`src/rtl/crc5_engine_if.sv`:
```
// Byte-stream and status bundle between a transmitter and crc5_engine.
// The receive-check signals exist only when CRC_RX_CHECK_EN is defined.
interface crc5_engine_if;
    logic       i_tx_crc_en;
    logic [7:0] i_tx_parallel_data;
    logic       i_ddrccc_crc_init;
    logic [4:0] o_tx_crc_value;
    logic       o_crc_value_valid;
    logic       o_crc_busy;
    logic       o_crc_overflow;
`ifdef CRC_RX_CHECK_EN
    logic       i_rx_crc_check;
    logic [4:0] i_rx_crc_value;
    logic       o_crc_error;
`endif

    modport slave (
`ifdef CRC_RX_CHECK_EN
        input  i_rx_crc_check,
        input  i_rx_crc_value,
        output o_crc_error,
`endif
        input  i_tx_crc_en,
        input  i_tx_parallel_data,
        input  i_ddrccc_crc_init,
        output o_tx_crc_value,
        output o_crc_value_valid,
        output o_crc_busy,
        output o_crc_overflow
    );

    modport master (
`ifdef CRC_RX_CHECK_EN
        output i_rx_crc_check,
        output i_rx_crc_value,
        input  o_crc_error,
`endif
        output i_tx_crc_en,
        output i_tx_parallel_data,
        output i_ddrccc_crc_init,
        input  o_tx_crc_value,
        input  o_crc_value_valid,
        input  o_crc_busy,
        input  o_crc_overflow
    );
endinterface

```
`src/rtl/crc5_engine.sv`:
```
// Bit-serial CRC-5 (x^5+x^2+1, MSB first) fed through a 2-entry byte FIFO.
// Optional receive-side compare is enabled by defining CRC_RX_CHECK_EN.
module crc5_engine #(
    parameter logic [4:0] CRC_INIT = 5'b11111
) (
    input  logic          i_sys_clk,
    input  logic          i_sys_rst,
    crc5_engine_if.slave  bus
);
    localparam int unsigned DATA_W     = 8;
    localparam int unsigned CRC_W      = 5;
    localparam int unsigned FIFO_DEPTH = 2;
    localparam int unsigned FILL_W     = 2;
    localparam int unsigned CNT_W      = 3;

    typedef enum logic {IDLE = 1'b0, SHIFT = 1'b1} state_e;

    state_e              state_q, state_d;
    logic [CNT_W-1:0]    bit_cnt_q, bit_cnt_d;
    logic [DATA_W-1:0]   shift_q, shift_d;
    logic [CRC_W-1:0]    crc_q, crc_d;
    logic [DATA_W-1:0]   fifo_q [FIFO_DEPTH];
    logic [DATA_W-1:0]   fifo_d [FIFO_DEPTH];
    logic [FILL_W-1:0]   fill_q, fill_d;
    logic                seen_q, seen_d;
    logic                valid_q, valid_d;
    logic                busy_q, busy_d;
    logic                ovf_q, ovf_d;
    logic                pop_c;
    logic                full_c;
`ifdef CRC_RX_CHECK_EN
    logic                err_q, err_d;
`endif

    function automatic logic [CRC_W-1:0] crc_step(input logic [CRC_W-1:0] c, input logic d);
        logic fb;
        fb = c[4] ^ d;
        return {c[3], c[2], c[1] ^ fb, c[0], fb};
    endfunction

    // Next-state: init wins over everything, then FSM/FIFO, then the new byte is pushed.
    always_comb begin
        state_d   = state_q;
        bit_cnt_d = bit_cnt_q;
        shift_d   = shift_q;
        crc_d     = crc_q;
        fifo_d    = fifo_q;
        fill_d    = fill_q;
        seen_d    = seen_q;
        ovf_d     = ovf_q;
        pop_c     = 1'b0;
        full_c    = (fill_q == FILL_W'(FIFO_DEPTH));
`ifdef CRC_RX_CHECK_EN
        err_d     = err_q;
`endif

        if (bus.i_ddrccc_crc_init) begin
            state_d   = IDLE;
            bit_cnt_d = '0;
            crc_d     = CRC_INIT;
            fill_d    = '0;
            seen_d    = 1'b0;
            ovf_d     = 1'b0;
`ifdef CRC_RX_CHECK_EN
            err_d     = 1'b0;
`endif
        end else begin
            unique case (state_q)
                IDLE: begin
                    if (fill_q != '0) begin
                        pop_c     = 1'b1;
                        shift_d   = fifo_q[0];
                        bit_cnt_d = CNT_W'(7);
                        state_d   = SHIFT;
                    end
                end
                SHIFT: begin
                    crc_d     = crc_step(crc_q, shift_q[DATA_W-1]);
                    shift_d   = {shift_q[DATA_W-2:0], 1'b0};
                    bit_cnt_d = bit_cnt_q - CNT_W'(1);
                    if (bit_cnt_q == '0) begin
                        seen_d = 1'b1;
                        // Back-to-back reload keeps the shifter busy with no idle cycle.
                        if (fill_q != '0) begin
                            pop_c     = 1'b1;
                            shift_d   = fifo_q[0];
                            bit_cnt_d = CNT_W'(7);
                        end else begin
                            bit_cnt_d = '0;
                            state_d   = IDLE;
                        end
                    end
                end
                default: state_d = IDLE;
            endcase

            if (pop_c) begin
                fifo_d[0] = fifo_q[1];
                fill_d    = fill_q - FILL_W'(1);
            end
            if (bus.i_tx_crc_en && full_c) begin
                ovf_d = 1'b1;
            end
`ifdef CRC_RX_CHECK_EN
            if (bus.i_rx_crc_check && valid_q && (bus.i_rx_crc_value != crc_q)) begin
                err_d = 1'b1;
            end
`endif
        end

        if (bus.i_tx_crc_en && (bus.i_ddrccc_crc_init || !full_c)) begin
            fifo_d[fill_d[0]] = bus.i_tx_parallel_data;
            fill_d            = fill_d + FILL_W'(1);
        end

        valid_d = (state_d == IDLE) && (fill_d == '0) && seen_d;
        busy_d  = (state_d == SHIFT) || (fill_d != '0);
    end

    always_ff @(posedge i_sys_clk or negedge i_sys_rst) begin
        if (!i_sys_rst) begin
            state_q   <= IDLE;
            bit_cnt_q <= '0;
            shift_q   <= '0;
            crc_q     <= CRC_INIT;
            fifo_q[0] <= '0;
            fifo_q[1] <= '0;
            fill_q    <= '0;
            seen_q    <= 1'b0;
            valid_q   <= 1'b0;
            busy_q    <= 1'b0;
            ovf_q     <= 1'b0;
`ifdef CRC_RX_CHECK_EN
            err_q     <= 1'b0;
`endif
        end else begin
            state_q   <= state_d;
            bit_cnt_q <= bit_cnt_d;
            shift_q   <= shift_d;
            crc_q     <= crc_d;
            fifo_q    <= fifo_d;
            fill_q    <= fill_d;
            seen_q    <= seen_d;
            valid_q   <= valid_d;
            busy_q    <= busy_d;
            ovf_q     <= ovf_d;
`ifdef CRC_RX_CHECK_EN
            err_q     <= err_d;
`endif
        end
    end

    assign bus.o_tx_crc_value    = crc_q;
    assign bus.o_crc_value_valid = valid_q;
    assign bus.o_crc_busy        = busy_q;
    assign bus.o_crc_overflow    = ovf_q;
`ifdef CRC_RX_CHECK_EN
    assign bus.o_crc_error       = err_q;
`endif
endmodule

```
`src/flat_wrapper.sv`:
```
// flat-port wrapper written by rule: the top's interface ports become plain ports
module crc5_engine_flat 
#(
    parameter logic [4:0] CRC_INIT = 5'b11111
)
  (i_sys_clk, i_sys_rst, bus_i_tx_crc_en, bus_i_tx_parallel_data, bus_i_ddrccc_crc_init, bus_o_tx_crc_value, bus_o_crc_value_valid, bus_o_crc_busy, bus_o_crc_overflow);
  crc5_engine_if bus_i ();
  input  logic i_sys_clk;
  input  logic i_sys_rst;
  input wire logic [$bits(bus_i.i_tx_crc_en)-1:0] bus_i_tx_crc_en;
  input wire logic [$bits(bus_i.i_tx_parallel_data)-1:0] bus_i_tx_parallel_data;
  input wire logic [$bits(bus_i.i_ddrccc_crc_init)-1:0] bus_i_ddrccc_crc_init;
  output wire logic [$bits(bus_i.o_tx_crc_value)-1:0] bus_o_tx_crc_value;
  output wire logic [$bits(bus_i.o_crc_value_valid)-1:0] bus_o_crc_value_valid;
  output wire logic [$bits(bus_i.o_crc_busy)-1:0] bus_o_crc_busy;
  output wire logic [$bits(bus_i.o_crc_overflow)-1:0] bus_o_crc_overflow;
  assign bus_i.i_tx_crc_en = bus_i_tx_crc_en;
  assign bus_i.i_tx_parallel_data = bus_i_tx_parallel_data;
  assign bus_i.i_ddrccc_crc_init = bus_i_ddrccc_crc_init;
  assign bus_o_tx_crc_value = bus_i.o_tx_crc_value;
  assign bus_o_crc_value_valid = bus_i.o_crc_value_valid;
  assign bus_o_crc_busy = bus_i.o_crc_busy;
  assign bus_o_crc_overflow = bus_i.o_crc_overflow;
  crc5_engine #(.CRC_INIT(CRC_INIT)) u_core (.i_sys_clk(i_sys_clk), .i_sys_rst(i_sys_rst), .bus(bus_i));
endmodule
```
`config.mk`:
```
export PLATFORM = ihp-sg13g2
export DESIGN_NAME = crc5_engine_flat
export DESIGN_NICKNAME = d
export VERILOG_FILES = /design/src/rtl/crc5_engine_if.sv /design/src/rtl/crc5_engine.sv /design/src/flat_wrapper.sv
export SDC_FILE = /design/constraint.sdc
export NUM_CORES = 1
export LEC_CHECK = 0
export BUFFER_PORTS_ARGS = -buffer_cell sg13g2_buf_2
export CAP_MARGIN = 20
export CORE_MARGIN = 25
export CORE_UTILIZATION = 57
export CTS_CLUSTER_SIZE = 8
export DETAILED_ROUTE_END_ITERATION = 6
export PLACE_DENSITY_LB_ADDON = 0.25
export SYNTH_ARGS = -nofsm -noshare
export SYNTH_HDL_FRONTEND = slang
export SYNTH_SLANG_ARGS = --single-unit
```
`constraint.sdc`:
```
create_clock -name i_sys_clk -period 1.4 [get_ports i_sys_clk]
set_input_delay 0.21 -clock i_sys_clk [delete_from_list [all_inputs] [get_ports i_sys_clk]]
set_output_delay 0.21 -clock i_sys_clk [all_outputs]
set_load 0.01 [all_outputs]
```
# Word level (Yosys, flattened, before mapping)
# Index checks and enable logic that the tools add are counted.
[totals] in_bits=12 out_inout_bits=8 register_bits=39 elab_cells=72
[op_classes] eq_ne=3 reduce_logical=15 muxes=32 n_addsub=3 magnitude_cmp=2 bitwise=6
[op_table] op="$mux W8" n=6
[op_table] op="$bwmux W16" n=1
[op_table] op="$mux W16" n=1
[op_table] op="$pmux W8 S2" n=1
[op_table] op="$mux W3" n=4
[op_table] op="$mux W1" n=10
[op_table] op="$mux W5" n=2
[op_table] op="$demux W8 S1" n=1
[op_table] op="$reduce_bool A2 Y1" n=4
[op_table] op="$mux W2" n=3
[op_table] op="$pmux W3 S2" n=1
[op_table] op="$logic_and A1 B1 Y1" n=5
[op_table] op="$pmux W1 S2" n=2
[op_table] op="$logic_not A3 Y1" n=1
[op_table] op="$ne A3 B2 Y1 const B" n=1
[op_table] op="$not A1 Y1" n=3
[op_table] op="$sub A3 B1 Y3 const B" n=1
[op_table] op="$add A2 B1 Y2 const B" n=1
[op_table] op="$eq A2 B2 Y1 const B" n=1
[op_table] op="$ge A2 B2 Y1 const B" n=1
[op_table] op="$logic_not A2 Y1" n=1
[op_table] op="$logic_or A1 B1 Y1" n=2
[op_table] op="$lt A2 B1 Y1 const B" n=1
[op_table] op="$ne A2 B1 Y1 const B" n=1
[op_table] op="other kinds (5)" n=6

# Longest topological paths before layout
# Gate-level depths: netlist (run 1).
[logic_depth] depth_word=14 mapped_depth=6 depth_no_buf=4

# Worst setup path after synthesis (run 1)
# OpenSTA, ideal clock, no wires.
[synth_timing] path_type="register to register" start="register u_core.bit_cnt_q[0]" end="register u_core.fifo_q[10] in the netlist's numbering" setup_time_ns=0.122 setup_slack_ns=0.273 arrival_time_ns=1.005 required_ns=1.278 stages_incl_launch_ff=7 cell_sequence="dfrbpq_1 or3_1 buf_4 a221oi_1 buf_4 mux2_1 mux2_1"
[synth_between] elab_chain_cells=13 elab_cells_between_ends=16 classes_between="order compare (2); mux (11); bitwise (1); reduce/logical (2)"
[synth_rtl] item="from (decl)" line="crc5_engine.sv:19" source="logic [CNT_W-1:0] bit_cnt_q, bit_cnt_d;"
[synth_rtl] item="from (signal assigned)" line="crc5_engine.sv:138" source="bit_cnt_q <= bit_cnt_d;"
[synth_rtl] item="$logic_not A3 Y1 *" line="crc5_engine.sv:81" source="if (bit_cnt_q == '0) begin"
[synth_rtl] item="$mux W1 *" line="crc5_engine.sv:81"
[synth_rtl] item="$pmux W1 S2 *" line="crc5_engine.sv:68" source="unique case (state_q)"
[synth_rtl] item="$mux W1 *" line="crc5_engine.sv:57" source="if (bus.i_ddrccc_crc_init) begin"
[synth_rtl] item="$mux W2" line="crc5_engine.sv:97" source="if (pop_c) begin"
[synth_rtl] item="$mux W2" line="crc5_engine.sv:57"
[synth_rtl] item="$not A1 Y2 (not written as such)" line="crc5_engine.sv:112" source="fifo_d[fill_d[0]] = bus.i_tx_parallel_data;"
[synth_rtl] item="$ge A2 B2 Y1 (not written as such) or $lt A2 B1 Y1 (tied branches)" line="crc5_engine.sv:112"
[synth_rtl] item="$logic_and A1 B1 Y1 (not written as such)" line="crc5_engine.sv:112"
[synth_rtl] item="$mux W8 (not written as such)" line="crc5_engine.sv:112"
[synth_rtl] item="$demux W8 S1" line="crc5_engine.sv:112"
[synth_rtl] item="$bwmux W16" line="crc5_engine.sv:112"
[synth_rtl] item="$mux W16 *" line="crc5_engine.sv:111" source="if (bus.i_tx_crc_en && (bus.i_ddrccc_crc_init || !full_c)) begin"
[synth_rtl] item="to (signal assigned)" line="crc5_engine.sv:141" source="fifo_q <= fifo_d;"
[synth_rtl] item="to (decl)" line="crc5_engine.sv:22" source="logic [DATA_W-1:0] fifo_q [FIFO_DEPTH];"
# Every way passes the cells marked *; elsewhere a longest branch is shown, timed or not. The select of a mux whose other input is x is not followed.
# A chain may end at the register's enable or synchronous reset.

# Final worst setup path (run 1)
[layout_timing] start="register u_core.bit_cnt_q[0]" end="register u_core.fifo_q[11] in the netlist's numbering"
# The elaborated chain is that of the path after synthesis.

==> metrics.csv, run 1 <==
metric,value,unit
result of the run,completed,
measured slew at the worst slew-check pin,0.2434,ns
Inserted Diodes,0,
final critical-path setup slack,0.1313,ns
via count,1238,
"area fraction in and, or, nand and nor cells after synthesis",8.857,%
syn_nets,169,
final clock period utilization by the worst path,90.62,%
data required time at the worst endpoint,1.50,ns
type of the most critical hold path,in -> reg,
clock-pin transition on the worst setup and hold timing paths,0.04,ns
Die Y-Extent,126.3,um
Cells after Synth,157,
CTS root buf,sg13g2_buf_4,
worst-case setup slack after placement,0.1346,ns
number of placed I/O pins,20,
Max Cap Viol,0,
Main synth FF type,sg13g2_dfrbpq_1,
nature of the critical path endpoint,register,
placeable core area,0.005447,mm^2
P_leak,129.2,nW
number of max-fanout violations in the final report,0,
portion of total power attributed to the clock network,15.6,%
sw frac,18.48,%
Clock Latency Late Sink,0.22,ns
DP HPWL,3966,um
Clock Sinks,39,
routed length per instance,26.25,um
pin count of the biggest net entering global routing,9,
number of global-route vias before repair,1341,
proportion of layout cells with a drive suffix above 1,16.84,%
launching element type of the critical path,register,
proportion of synthesized area in mux cells,20.78,%
register-to-register setup slack,0.13,ns
hold-fix buffer count after cts,0,
Congestion Overflow GR,0,
Routed WL,5145,um
Power Dens Cells,824.5,mW/mm^2
layout overhead on the synthesized area,10.88,%
number of nets with antenna violations after routing,0,
worst IR drop on VDD,0.003483,V
starting density of the core,60.93,%
accumulated negative setup slack,0,ns
worst endpoint data arrival time,1.37,ns
number of distinct library cells after synthesis,24,
combinational family with the most area after synthesis,multiplexers,
Die X,126.3,um
number of tapcells,0,
clock buffer depth,2,
skew final,0.004577,ns
critical setup path kind,reg -> reg,
part of the power in combinational logic,16.8,%
die outline area,0.01595,mm^2
biggest fanout along the worst timing path,7,
area share of xor/xnor cells in the synthesized design,1.312,%
number of optimization iterations in the first detailed-route pass,4,
maximum clock frequency,788.2,MHz
Post-Syn Area per Cell,21.14,um^2
global-route wire length before repair,8510,um
post-synthesis sequential area ratio,57.57,%
number of failing hold endpoints at the final stage,0,
global-route usage over all layers,4.825,%
net switching power of the design,560.6,uW
Mapped Area,0.003319,mm^2
number of pins with negative max-slew slack in the final report,0,
clock tree from TritonCTS,built,
synthesized flop and latch total,39,
# H-tree levels,3,
routability-driven placement congestion ratio,0.4796,
net count of the finished layout,209,
number of antenna violations at the first check in global routing,0,
total power,3.034,mW
clock buffer count from CTS,9,
number of buffers added on ports,19,
num rows,19,
unrepaired setup endpoints after global routing,false,
relative contribution of sequential cells to total power,67.6,%
post-CTS setup buffers,0,
Iteration-0 DRC Markers,93,
clock period minus worst slack,1.269,ns
post-synthesis compound-gate area fraction,7.107,%
number of remaining DRC errors,0,
Avg Vias per Cell,6.316,
Filler cells,267,
max-slew headroom at the worst pin,90.29,%
utilization after layout,67.55,%
cell-internal power,2.473,mW
CTS resizes,0,
final setup fails,0,
Syn. warnings,1,
## worst paths after layout
path | startpoint | to | depth (start not counted)
worst max-delay path | u_core.bit_cnt_q[0] | u_core.fifo_q[11] | 5
worst min-delay path | bus_i_tx_parallel_data[5] | u_core.fifo_q[13] | 2
worst max register to register | u_core.bit_cnt_q[0] | u_core.fifo_q[11] | 5
worst min register to register | u_core.bus.o_crc_overflow | u_core.bus.o_crc_overflow | 2
max in group asynchronous | i_sys_rst | u_core.fifo_q[15] | 3
min in group asynchronous | i_sys_rst | u_core.fifo_q[2] | 1
## layout make-up
class	instances	area, um^2	area share, %
clock buffers	9	130.6	3.550
clock inverters	1	5.443	0.1479
inverters	10	54.43	1.479
multi-input cells	99	1263	34.32
flip-flops and latches	39	1911	51.92
repair buffers	38	315.7	8.580
## kinds of logic after synthesis
logic type	after synthesis
flops	39
mux	38
simple gates	34
compound gates	24
buf+inv	19
xor+xnor	3
## synthesized netlist by cell type (2+ instances only)
cell type         n  area, um^2
sg13g2_a21oi_1   13       117.9
sg13g2_dfrbpq_1  39        1911
sg13g2_nor3_1     3       27.22
sg13g2_and2_1     2       18.14
sg13g2_mux2_1    38       689.5
sg13g2_nand3_1    3       27.22
sg13g2_nor2_1     9       65.32
sg13g2_buf_2      2       18.14
sg13g2_xnor2_1    2       29.03
sg13g2_o21ai_1    7       63.50
sg13g2_inv_1     10       54.43
sg13g2_nand2_1   10       72.58
sg13g2_a221oi_1   3       43.55
sg13g2_buf_1      4       29.03
sg13g2_buf_4      3       43.55
## power groups by stage
| stage | clock [mW] | combinational [mW] | sequential [mW] |
|---|---|---|---|
| 6_report | 0.473 | 0.511 | 2.05 |
| 5_1_grt | 0.525 | 0.564 | 2.08 |
| 4_1_cts | 0.482 | 0.516 | 2.05 |
| 3_5_place_dp | 0 | 0.512 | 2.07 |
| 3_3_place_gp | 0 | 0.486 | 2.05 |
| 2_1_floorplan | 0 | 0.412 | 2.02 |
## worst max-delay path, stage by stage (launching register included)
cell and delay [ns]:
sg13g2_dfrbpq_1 0.23, sg13g2_or3_1 0.20, sg13g2_a221oi_1 0.18, sg13g2_buf_1 0.23, sg13g2_mux2_1 0.21, sg13g2_mux2_1 0.11
## layout by cell type, fill, tap and decap left out, drive strengths merged
cell    netlist  layout
dfrbpq       39      39
buf           9      47
a221oi        3       3
or2           1       1
mux2         38      38
or4           1       1
o21ai         7       7
inv          10      11
xor2          1       1
xnor2         2       2
nor2          9       9
and2          2       2
nor4          1       1
a22oi         1       1
nor3          4       4
nand2        11      11
nand3         3       3
nor2b         1       1
a21oi        13      13
or3           1       1
## through the flow
stage                     area [um^2]  instances  hold WS [ns]
after floorplan                  3319        157        0.2623
after global placement           3544        186        0.2746
after detailed placement         3544        186        0.2775
after CTS                        3680        196        0.1817
after global routing             3680        196        0.1707
final                            3680        196        0.1910
## flip-flops by register name (all words and copies together), names as in the netlist
| name | flops |
|---|---|
| u_core.bus.o_crc_overflow | 1 |
| u_core.bus.o_tx_crc_value | 5 |
| u_core.shift_q | 8 |
| u_core.bus.o_crc_busy | 1 |
| u_core.seen_q | 1 |
| u_core.bit_cnt_q | 3 |
| u_core.state_q | 1 |
| u_core.fill_q | 2 |
| u_core.bus.o_crc_value_valid | 1 |
| u_core.fifo_q | 16 |
## layer usage
| metal | share of wire [%] | wire length (um) | track usage (%) | vias up |
|---|---|---|---|---|
| Metal5 | 0 | 0 | 0 | - |
| Metal4 | 2.6 | 135 | 0 | 0 |
| Metal3 | 46 | 2343 | 7.794 | 29 |
| Metal2 | 52 | 2665 | 11.98 | 554 |
| Metal1 | - | - | - | 655 |
No activity file was read; power rests on OpenSTA's default activity.
==> run 2: changes to the inputs <==
--- a/config.mk
+++ b/config.mk
@@ -11,6 +11,7 @@
 export CORE_UTILIZATION = 57
 export CTS_CLUSTER_SIZE = 8
 export DETAILED_ROUTE_END_ITERATION = 6
+export MAX_ROUTING_LAYER = Metal4
 export PLACE_DENSITY_LB_ADDON = 0.25
 export SYNTH_ARGS = -nofsm -noshare
 export SYNTH_HDL_FRONTEND = slang
==> metrics.csv, run 2 (same netlist as run 1, synthesis figures left out) <==
metric,value,unit,change
Routed Metal4 length,97,um,-28%
CTS root buf,sg13g2_buf_4,,
number of failing hold endpoints at the final stage,0,,unchanged
num rows,19,,unchanged
via count,1237,,-0.081%
number of placed I/O pins,20,,unchanged
data required time at the worst endpoint,1.50,ns,about the same
clock-pin transition on the worst setup and hold timing paths,0.04,ns,about the same
unrepaired setup endpoints after global routing,false,,
Power Dens Cells,823.9,mW/mm^2,about the same
"Design Area, Final",0.003680,mm^2,unchanged
routed length per instance,26.26,um,about the same
most common library cell in the layout ignoring fill and taps,sg13g2_dfrbpq_1,,
post-CTS setup buffers,0,,unchanged
pin count of the biggest net entering global routing,9,,unchanged
top routing layer used,Metal4,,
skew final,0.004948,ns,+0.0003705 ns
global-route wire length before repair,8517,um,about the same
number of tapcells,0,,unchanged
measured slew at the worst slew-check pin,0.2538,ns,+0.01041 ns
starting density of the core,60.93,%,unchanged
worst endpoint data arrival time,1.39,ns,+0.02 ns
global-route usage over all layers,6.693,%,+1.9 points
biggest fanout along the worst timing path,7,,unchanged
maximum clock frequency,778.1,MHz,-1.3%
Routed WL,5147,um,about the same
number of global-route vias before repair,1359,,+1.3%
CTS resizes,0,,unchanged
cell-internal power,2.473,mW,about the same
clock tree from TritonCTS,built,,
nature of the critical path endpoint,register,,
"commonest non-fill, non-tap cells in the layout","39 x sg13g2_dfrbpq_1, 38 x sg13g2_mux2_1, 22 x sg13g2_buf_2, 16 x sg13g2_buf_1, 13 x sg13g2_a21oi_1",,
final setup fails,0,,unchanged
number of antenna violations at the first check in global routing,0,,unchanged
net switching power of the design,558.7,uW,-0.34%
proportion of layout cells with a drive suffix above 1,16.84,%,unchanged
number of pins with negative max-slew slack in the final report,0,,unchanged
Post-DP Area,0.003544,mm^2,unchanged
final clock period utilization by the worst path,91.80,%,+1.2 points
net count of the finished layout,209,,unchanged
clock buffer count from CTS,9,,unchanged
worst IR drop on VDD,0.003480,V,-0.11%
Max Cap Viol,0,,unchanged
max reg flops,16,,unchanged
Clock Latency Late Sink,0.22,ns,about the same
amount of wire on Metal3 after detailed routing,2352,um,+0.38%
Avg Vias per Cell,6.311,,about the same
type of the most critical hold path,in -> reg,,
# H-tree levels,3,,unchanged
number of optimization iterations in the first detailed-route pass,4,,unchanged
critical setup path kind,reg -> reg,,
relative contribution of sequential cells to total power,67.6,%,about the same
Die X,126.3,um,unchanged
die outline area,0.01595,mm^2,unchanged
sw frac,18.43,%,-0.051 points
accumulated negative setup slack,0,ns,unchanged
number of nets with antenna violations after routing,0,,unchanged
launching element type of the critical path,register,,
number of buffers added on ports,19,,unchanged
Die Y-Extent,126.3,um,unchanged
clock period minus worst slack,1.285,ns,+0.01657 ns
number of remaining DRC errors,0,,unchanged
max-slew headroom at the worst pin,89.88,%,-0.42 points
clock buffer depth,2,,unchanged
result of the run,completed,,
register ranked first by flip-flop count,u_core.fifo_q,,
length of routed wiring on Metal2,2698,um,+1.2%
number of max-fanout violations in the final report,0,,unchanged
Clock Sinks,39,,unchanged
Iteration-0 DRC Markers,94,,+1.1%
routability-driven placement congestion ratio,0.5927,,+24%
Congestion Overflow GR,0,,unchanged
DP HPWL,3966,um,unchanged
hold-fix buffer count after cts,0,,unchanged
P_leak,129.2,nW,unchanged
layout overhead on the synthesized area,10.88,%,unchanged
Inserted Diodes,0,,unchanged
portion of total power attributed to the clock network,15.6,%,about the same
part of the power in combinational logic,16.9,%,about the same
placeable core area,0.005447,mm^2,unchanged
## run 2: cell counts in the layout (fill, tap and decap cells not counted)
No cell type changed its count.
## run 2: critical path, cell delays in order (launching register included)
cell and delay (ns):
sg13g2_dfrbpq_1 0.23, sg13g2_or3_1 0.20, sg13g2_a221oi_1 0.19, sg13g2_buf_1 0.23, sg13g2_mux2_1 0.21, sg13g2_mux2_1 0.11
## run 2: worst paths after layout
| check | from | endpoint | slack, ns | cells past startpoint |
|---|---|---|---|---|
| setup / recovery | u_core.bit_cnt_q[0] | u_core.fifo_q[11] | 0.11 | 5 |
| hold / removal | bus_i_tx_parallel_data[5] | u_core.fifo_q[13] | 0.19 | 2 |
| setup reg to reg | u_core.bit_cnt_q[0] | u_core.fifo_q[11] | 0.11 | 5 |
| hold reg to reg | u_core.bus.o_crc_overflow | u_core.bus.o_crc_overflow | 0.29 | 2 |
| max in group asynchronous | i_sys_rst | u_core.fifo_q[15] | 0.78 | 3 |
| min in group asynchronous | i_sys_rst | u_core.fifo_q[3] | 0.23 | 1 |
## run 2: stage by stage
| stage | std cells | hold slack (ns) | power (mW) | worst slack [ns] | util (%) |
|---|---|---|---|---|---|
| after global placement | 186 | 0.2746 | 2.541 | 0.1712 | 65.06 |
| after global routing | 196 | 0.1707 | 3.166 | 0.04458 | 67.55 |
| final | 196 | 0.1914 | 3.032 | 0.1148 | 67.55 |
| after detailed placement | 186 | 0.2775 | 2.581 | 0.1346 | 65.06 |
| after CTS | 196 | 0.1817 | 3.051 | 0.1223 | 67.55 |
| after floorplan | 157 | 0.2623 | 2.436 | 0.2734 | - |
## run 2: layer usage
metal	vias to the layer above	track usage, %
Metal5	-	-
Metal4	0	0
Metal3	24	7.817
Metal2	558	11.92
Metal1	655	-
## run 2: power by group through the flow
stage / Combinational [mW] / Sequential, mW / Clock (mW)
5_1_grt: 0.564 / 2.08 / 0.525
3_5_place_dp: 0.512 / 2.07 / 0
3_3_place_gp: 0.486 / 2.05 / 0
6_report: 0.511 / 2.05 / 0.472
4_1_cts: 0.516 / 2.05 / 0.482
2_1_floorplan: 0.412 / 2.02 / 0
## run 2: final cells by class
class | instances | area (um^2)
multi-input cells | 99 | 1263
repair buffers | 38 | 315.7
flip-flops and latches | 39 | 1911
inverters | 10 | 54.43
clock inverters | 1 | 5.443
fillers | 267 | 1767
clock buffers | 9 | 130.6
==> run 3: changes to the inputs <==
--- a/config.mk
+++ b/config.mk
@@ -7,6 +7,7 @@
 export LEC_CHECK = 0
 export BUFFER_PORTS_ARGS = -buffer_cell sg13g2_buf_2
 export CAP_MARGIN = 20
+export CORE_ASPECT_RATIO = 1.25
 export CORE_MARGIN = 25
 export CORE_UTILIZATION = 57
 export CTS_CLUSTER_SIZE = 8
==> metrics.csv, run 3 (same netlist as run 1, synthesis figures left out) <==
metric,value,unit,change
register ranked first by flip-flop count,u_core.fifo_q,,
die outline area,0.01600,mm^2,+0.30%
worst endpoint data arrival time,1.34,ns,-0.05 ns
area used by multi-input combinational logic,0.001263,mm^2,unchanged
layout overhead on the synthesized area,10.99,%,about the same
number of remaining DRC errors,0,,unchanged
post-CTS setup buffers,0,,unchanged
CTS resizes,0,,unchanged
Avg Vias per Cell,6.449,,+2.2%
clock tree from TritonCTS,built,,
max reg flops,16,,unchanged
number of nets with antenna violations after routing,0,,unchanged
pin count of the biggest net entering global routing,9,,unchanged
Die X,118.2,um,-6.4%
proportion of layout cells with a drive suffix above 1,17.86,%,+1.0 points
hold-fix buffer count after cts,0,,unchanged
Clock Latency Late Sink,0.22,ns,about the same
number of antenna violations at the first check in global routing,0,,unchanged
register-to-register setup slack,0.16,ns,+0.04 ns
routability-driven placement congestion ratio,0.6095,,+2.8%
amount of wire on Metal3 after detailed routing,2137,um,-9.1%
num rows,22,,+3
Max Cap Viol,0,,unchanged
number of pins with negative max-slew slack in the final report,0,,unchanged
"commonest non-fill, non-tap cells in the layout","39 x sg13g2_dfrbpq_1, 38 x sg13g2_mux2_1, 24 x sg13g2_buf_2, 14 x sg13g2_buf_1, 13 x sg13g2_a21oi_1",,
number of placed I/O pins,20,,unchanged
P_leak,138.1,nW,+6.9%
worst IR drop on VDD,0.005594,V,+61%
Clock Sinks,39,,unchanged
number of global-route vias before repair,1322,,-2.7%
most common library cell in the layout ignoring fill and taps,sg13g2_dfrbpq_1,,
clock buffer count from CTS,9,,unchanged
Routed Metal4 length,257,um,+160%
area used by sequential logic in the layout,0.001911,mm^2,unchanged
Congestion Overflow GR,0,,unchanged
number of failing hold endpoints at the final stage,0,,unchanged
type of the most critical hold path,in -> reg,,
clock-pin transition on the worst setup and hold timing paths,0.04,ns,about the same
unrepaired setup endpoints after global routing,false,,
Power Dens Cells,822.3,mW/mm^2,-0.20%
measured slew at the worst slew-check pin,0.2361,ns,-0.01764 ns
Filler cells,290,,+8.6%
final setup fails,0,,unchanged
number of optimization iterations in the first detailed-route pass,4,,unchanged
via count,1264,,+2.2%
accumulated negative setup slack,0,ns,unchanged
CTS root buf,sg13g2_buf_4,,
Die Y-Extent,135.3,um,+7.1%
global-route wire length before repair,7934,um,-6.8%
final clock period utilization by the worst path,88.63,%,-3.2 points
net count of the finished layout,209,,unchanged
result of the run,completed,,
max-slew headroom at the worst pin,90.58,%,+0.70 points
Iteration-0 DRC Markers,72,,-23%
starting density of the core,58.96,%,-2.0 points
skew final,0.005108,ns,+0.0001608 ns
Inserted Diodes,0,,unchanged
routed length per instance,25.35,um,-3.5%
critical setup path kind,reg -> reg,,
number of tapcells,0,,unchanged
clock buffer depth,2,,unchanged
length of routed wiring on Metal2,2573,um,-4.6%
biggest fanout along the worst timing path,8,,+1
maximum clock frequency,805.9,MHz,+3.6%
Routed WL,4968,um,-3.5%
DP HPWL,3762,um,-5.1%
launching element type of the critical path,register,,
global-route usage over all layers,6.403,%,-0.29 points
nature of the critical path endpoint,register,,
data required time at the worst endpoint,1.50,ns,about the same
placeable core area,0.005628,mm^2,+3.3%
number of buffers added on ports,19,,unchanged
clock period minus worst slack,1.241,ns,-0.04443 ns
# H-tree levels,3,,unchanged
utilization after layout,65.44,%,-2.1 points
number of max-fanout violations in the final report,0,,unchanged
[run 3: changes by cell type in the layout (fill, tap and decap cells not counted)]
cell / before / now
sg13g2_buf_1: 16 / 14
sg13g2_buf_2: 22 / 24
[run 3: through the flow]
stage	area (um^2)	total power [mW]	hold slack, ns	setup WS, ns	instances
2_1_floorplan	3319	2.436	0.2623	0.2734	157
3_3_place_gp	3547	2.540	0.2721	0.2050	186
3_5_place_dp	3547	2.576	0.2842	0.1641	186
4_1_cts	3683	3.057	0.1484	0.1555	196
5_1_grt	3683	3.171	0.1521	0.06921	196
6_report	3683	3.029	0.1571	0.1592	196
[run 3: layer usage]
| layer | GRT usage, % | part of all wire (%) |
|---|---|---|
| Metal2 | 12.11 | 52 |
| Metal3 | 6.927 | 43 |
| Metal4 | 0 | 5.2 |
| Metal5 | - | 0 |
[run 3: power by group]
| group | internal (mW) | switching, mW |
|---|---|---|
| Combinational | 0.307 | 0.204 |
| Sequential | 1.93 | 0.117 |
| Clock | 0.237 | 0.235 |
[run 3: final cells by class]
class | instances | area share (%)
Inverter | 10 | 1.478
Sequential cell | 39 | 51.87
Clock buffer | 9 | 3.547
Clock inverter | 1 | 0.1478
Multi-Input combinational cell | 99 | 34.29
Timing Repair Buffer | 38 | 8.670
[run 3: path summary, 6_finish.rpt]
check	endpoint	cells past startpoint	startpoint
worst min register to register	u_core.bus.o_crc_overflow	2	u_core.bus.o_crc_overflow
max in group asynchronous	u_core.bus.o_crc_busy	3	i_sys_rst
worst min-delay path	u_core.bus.o_tx_crc_value[0]	2	bus_i_ddrccc_crc_init
worst max-delay path	u_core.fifo_q[15]	5	u_core.bit_cnt_q[1]
min in group asynchronous	u_core.fifo_q[5]	1	i_sys_rst
worst max register to register	u_core.fifo_q[15]	5	u_core.bit_cnt_q[1]
[run 3: critical path, cell delays in order, from the launching register on]
cell,delay (ns)
sg13g2_dfrbpq_1,0.23
sg13g2_or3_1,0.20
sg13g2_a221oi_1,0.20
sg13g2_buf_2,0.20
sg13g2_mux2_1,0.19
sg13g2_mux2_1,0.11
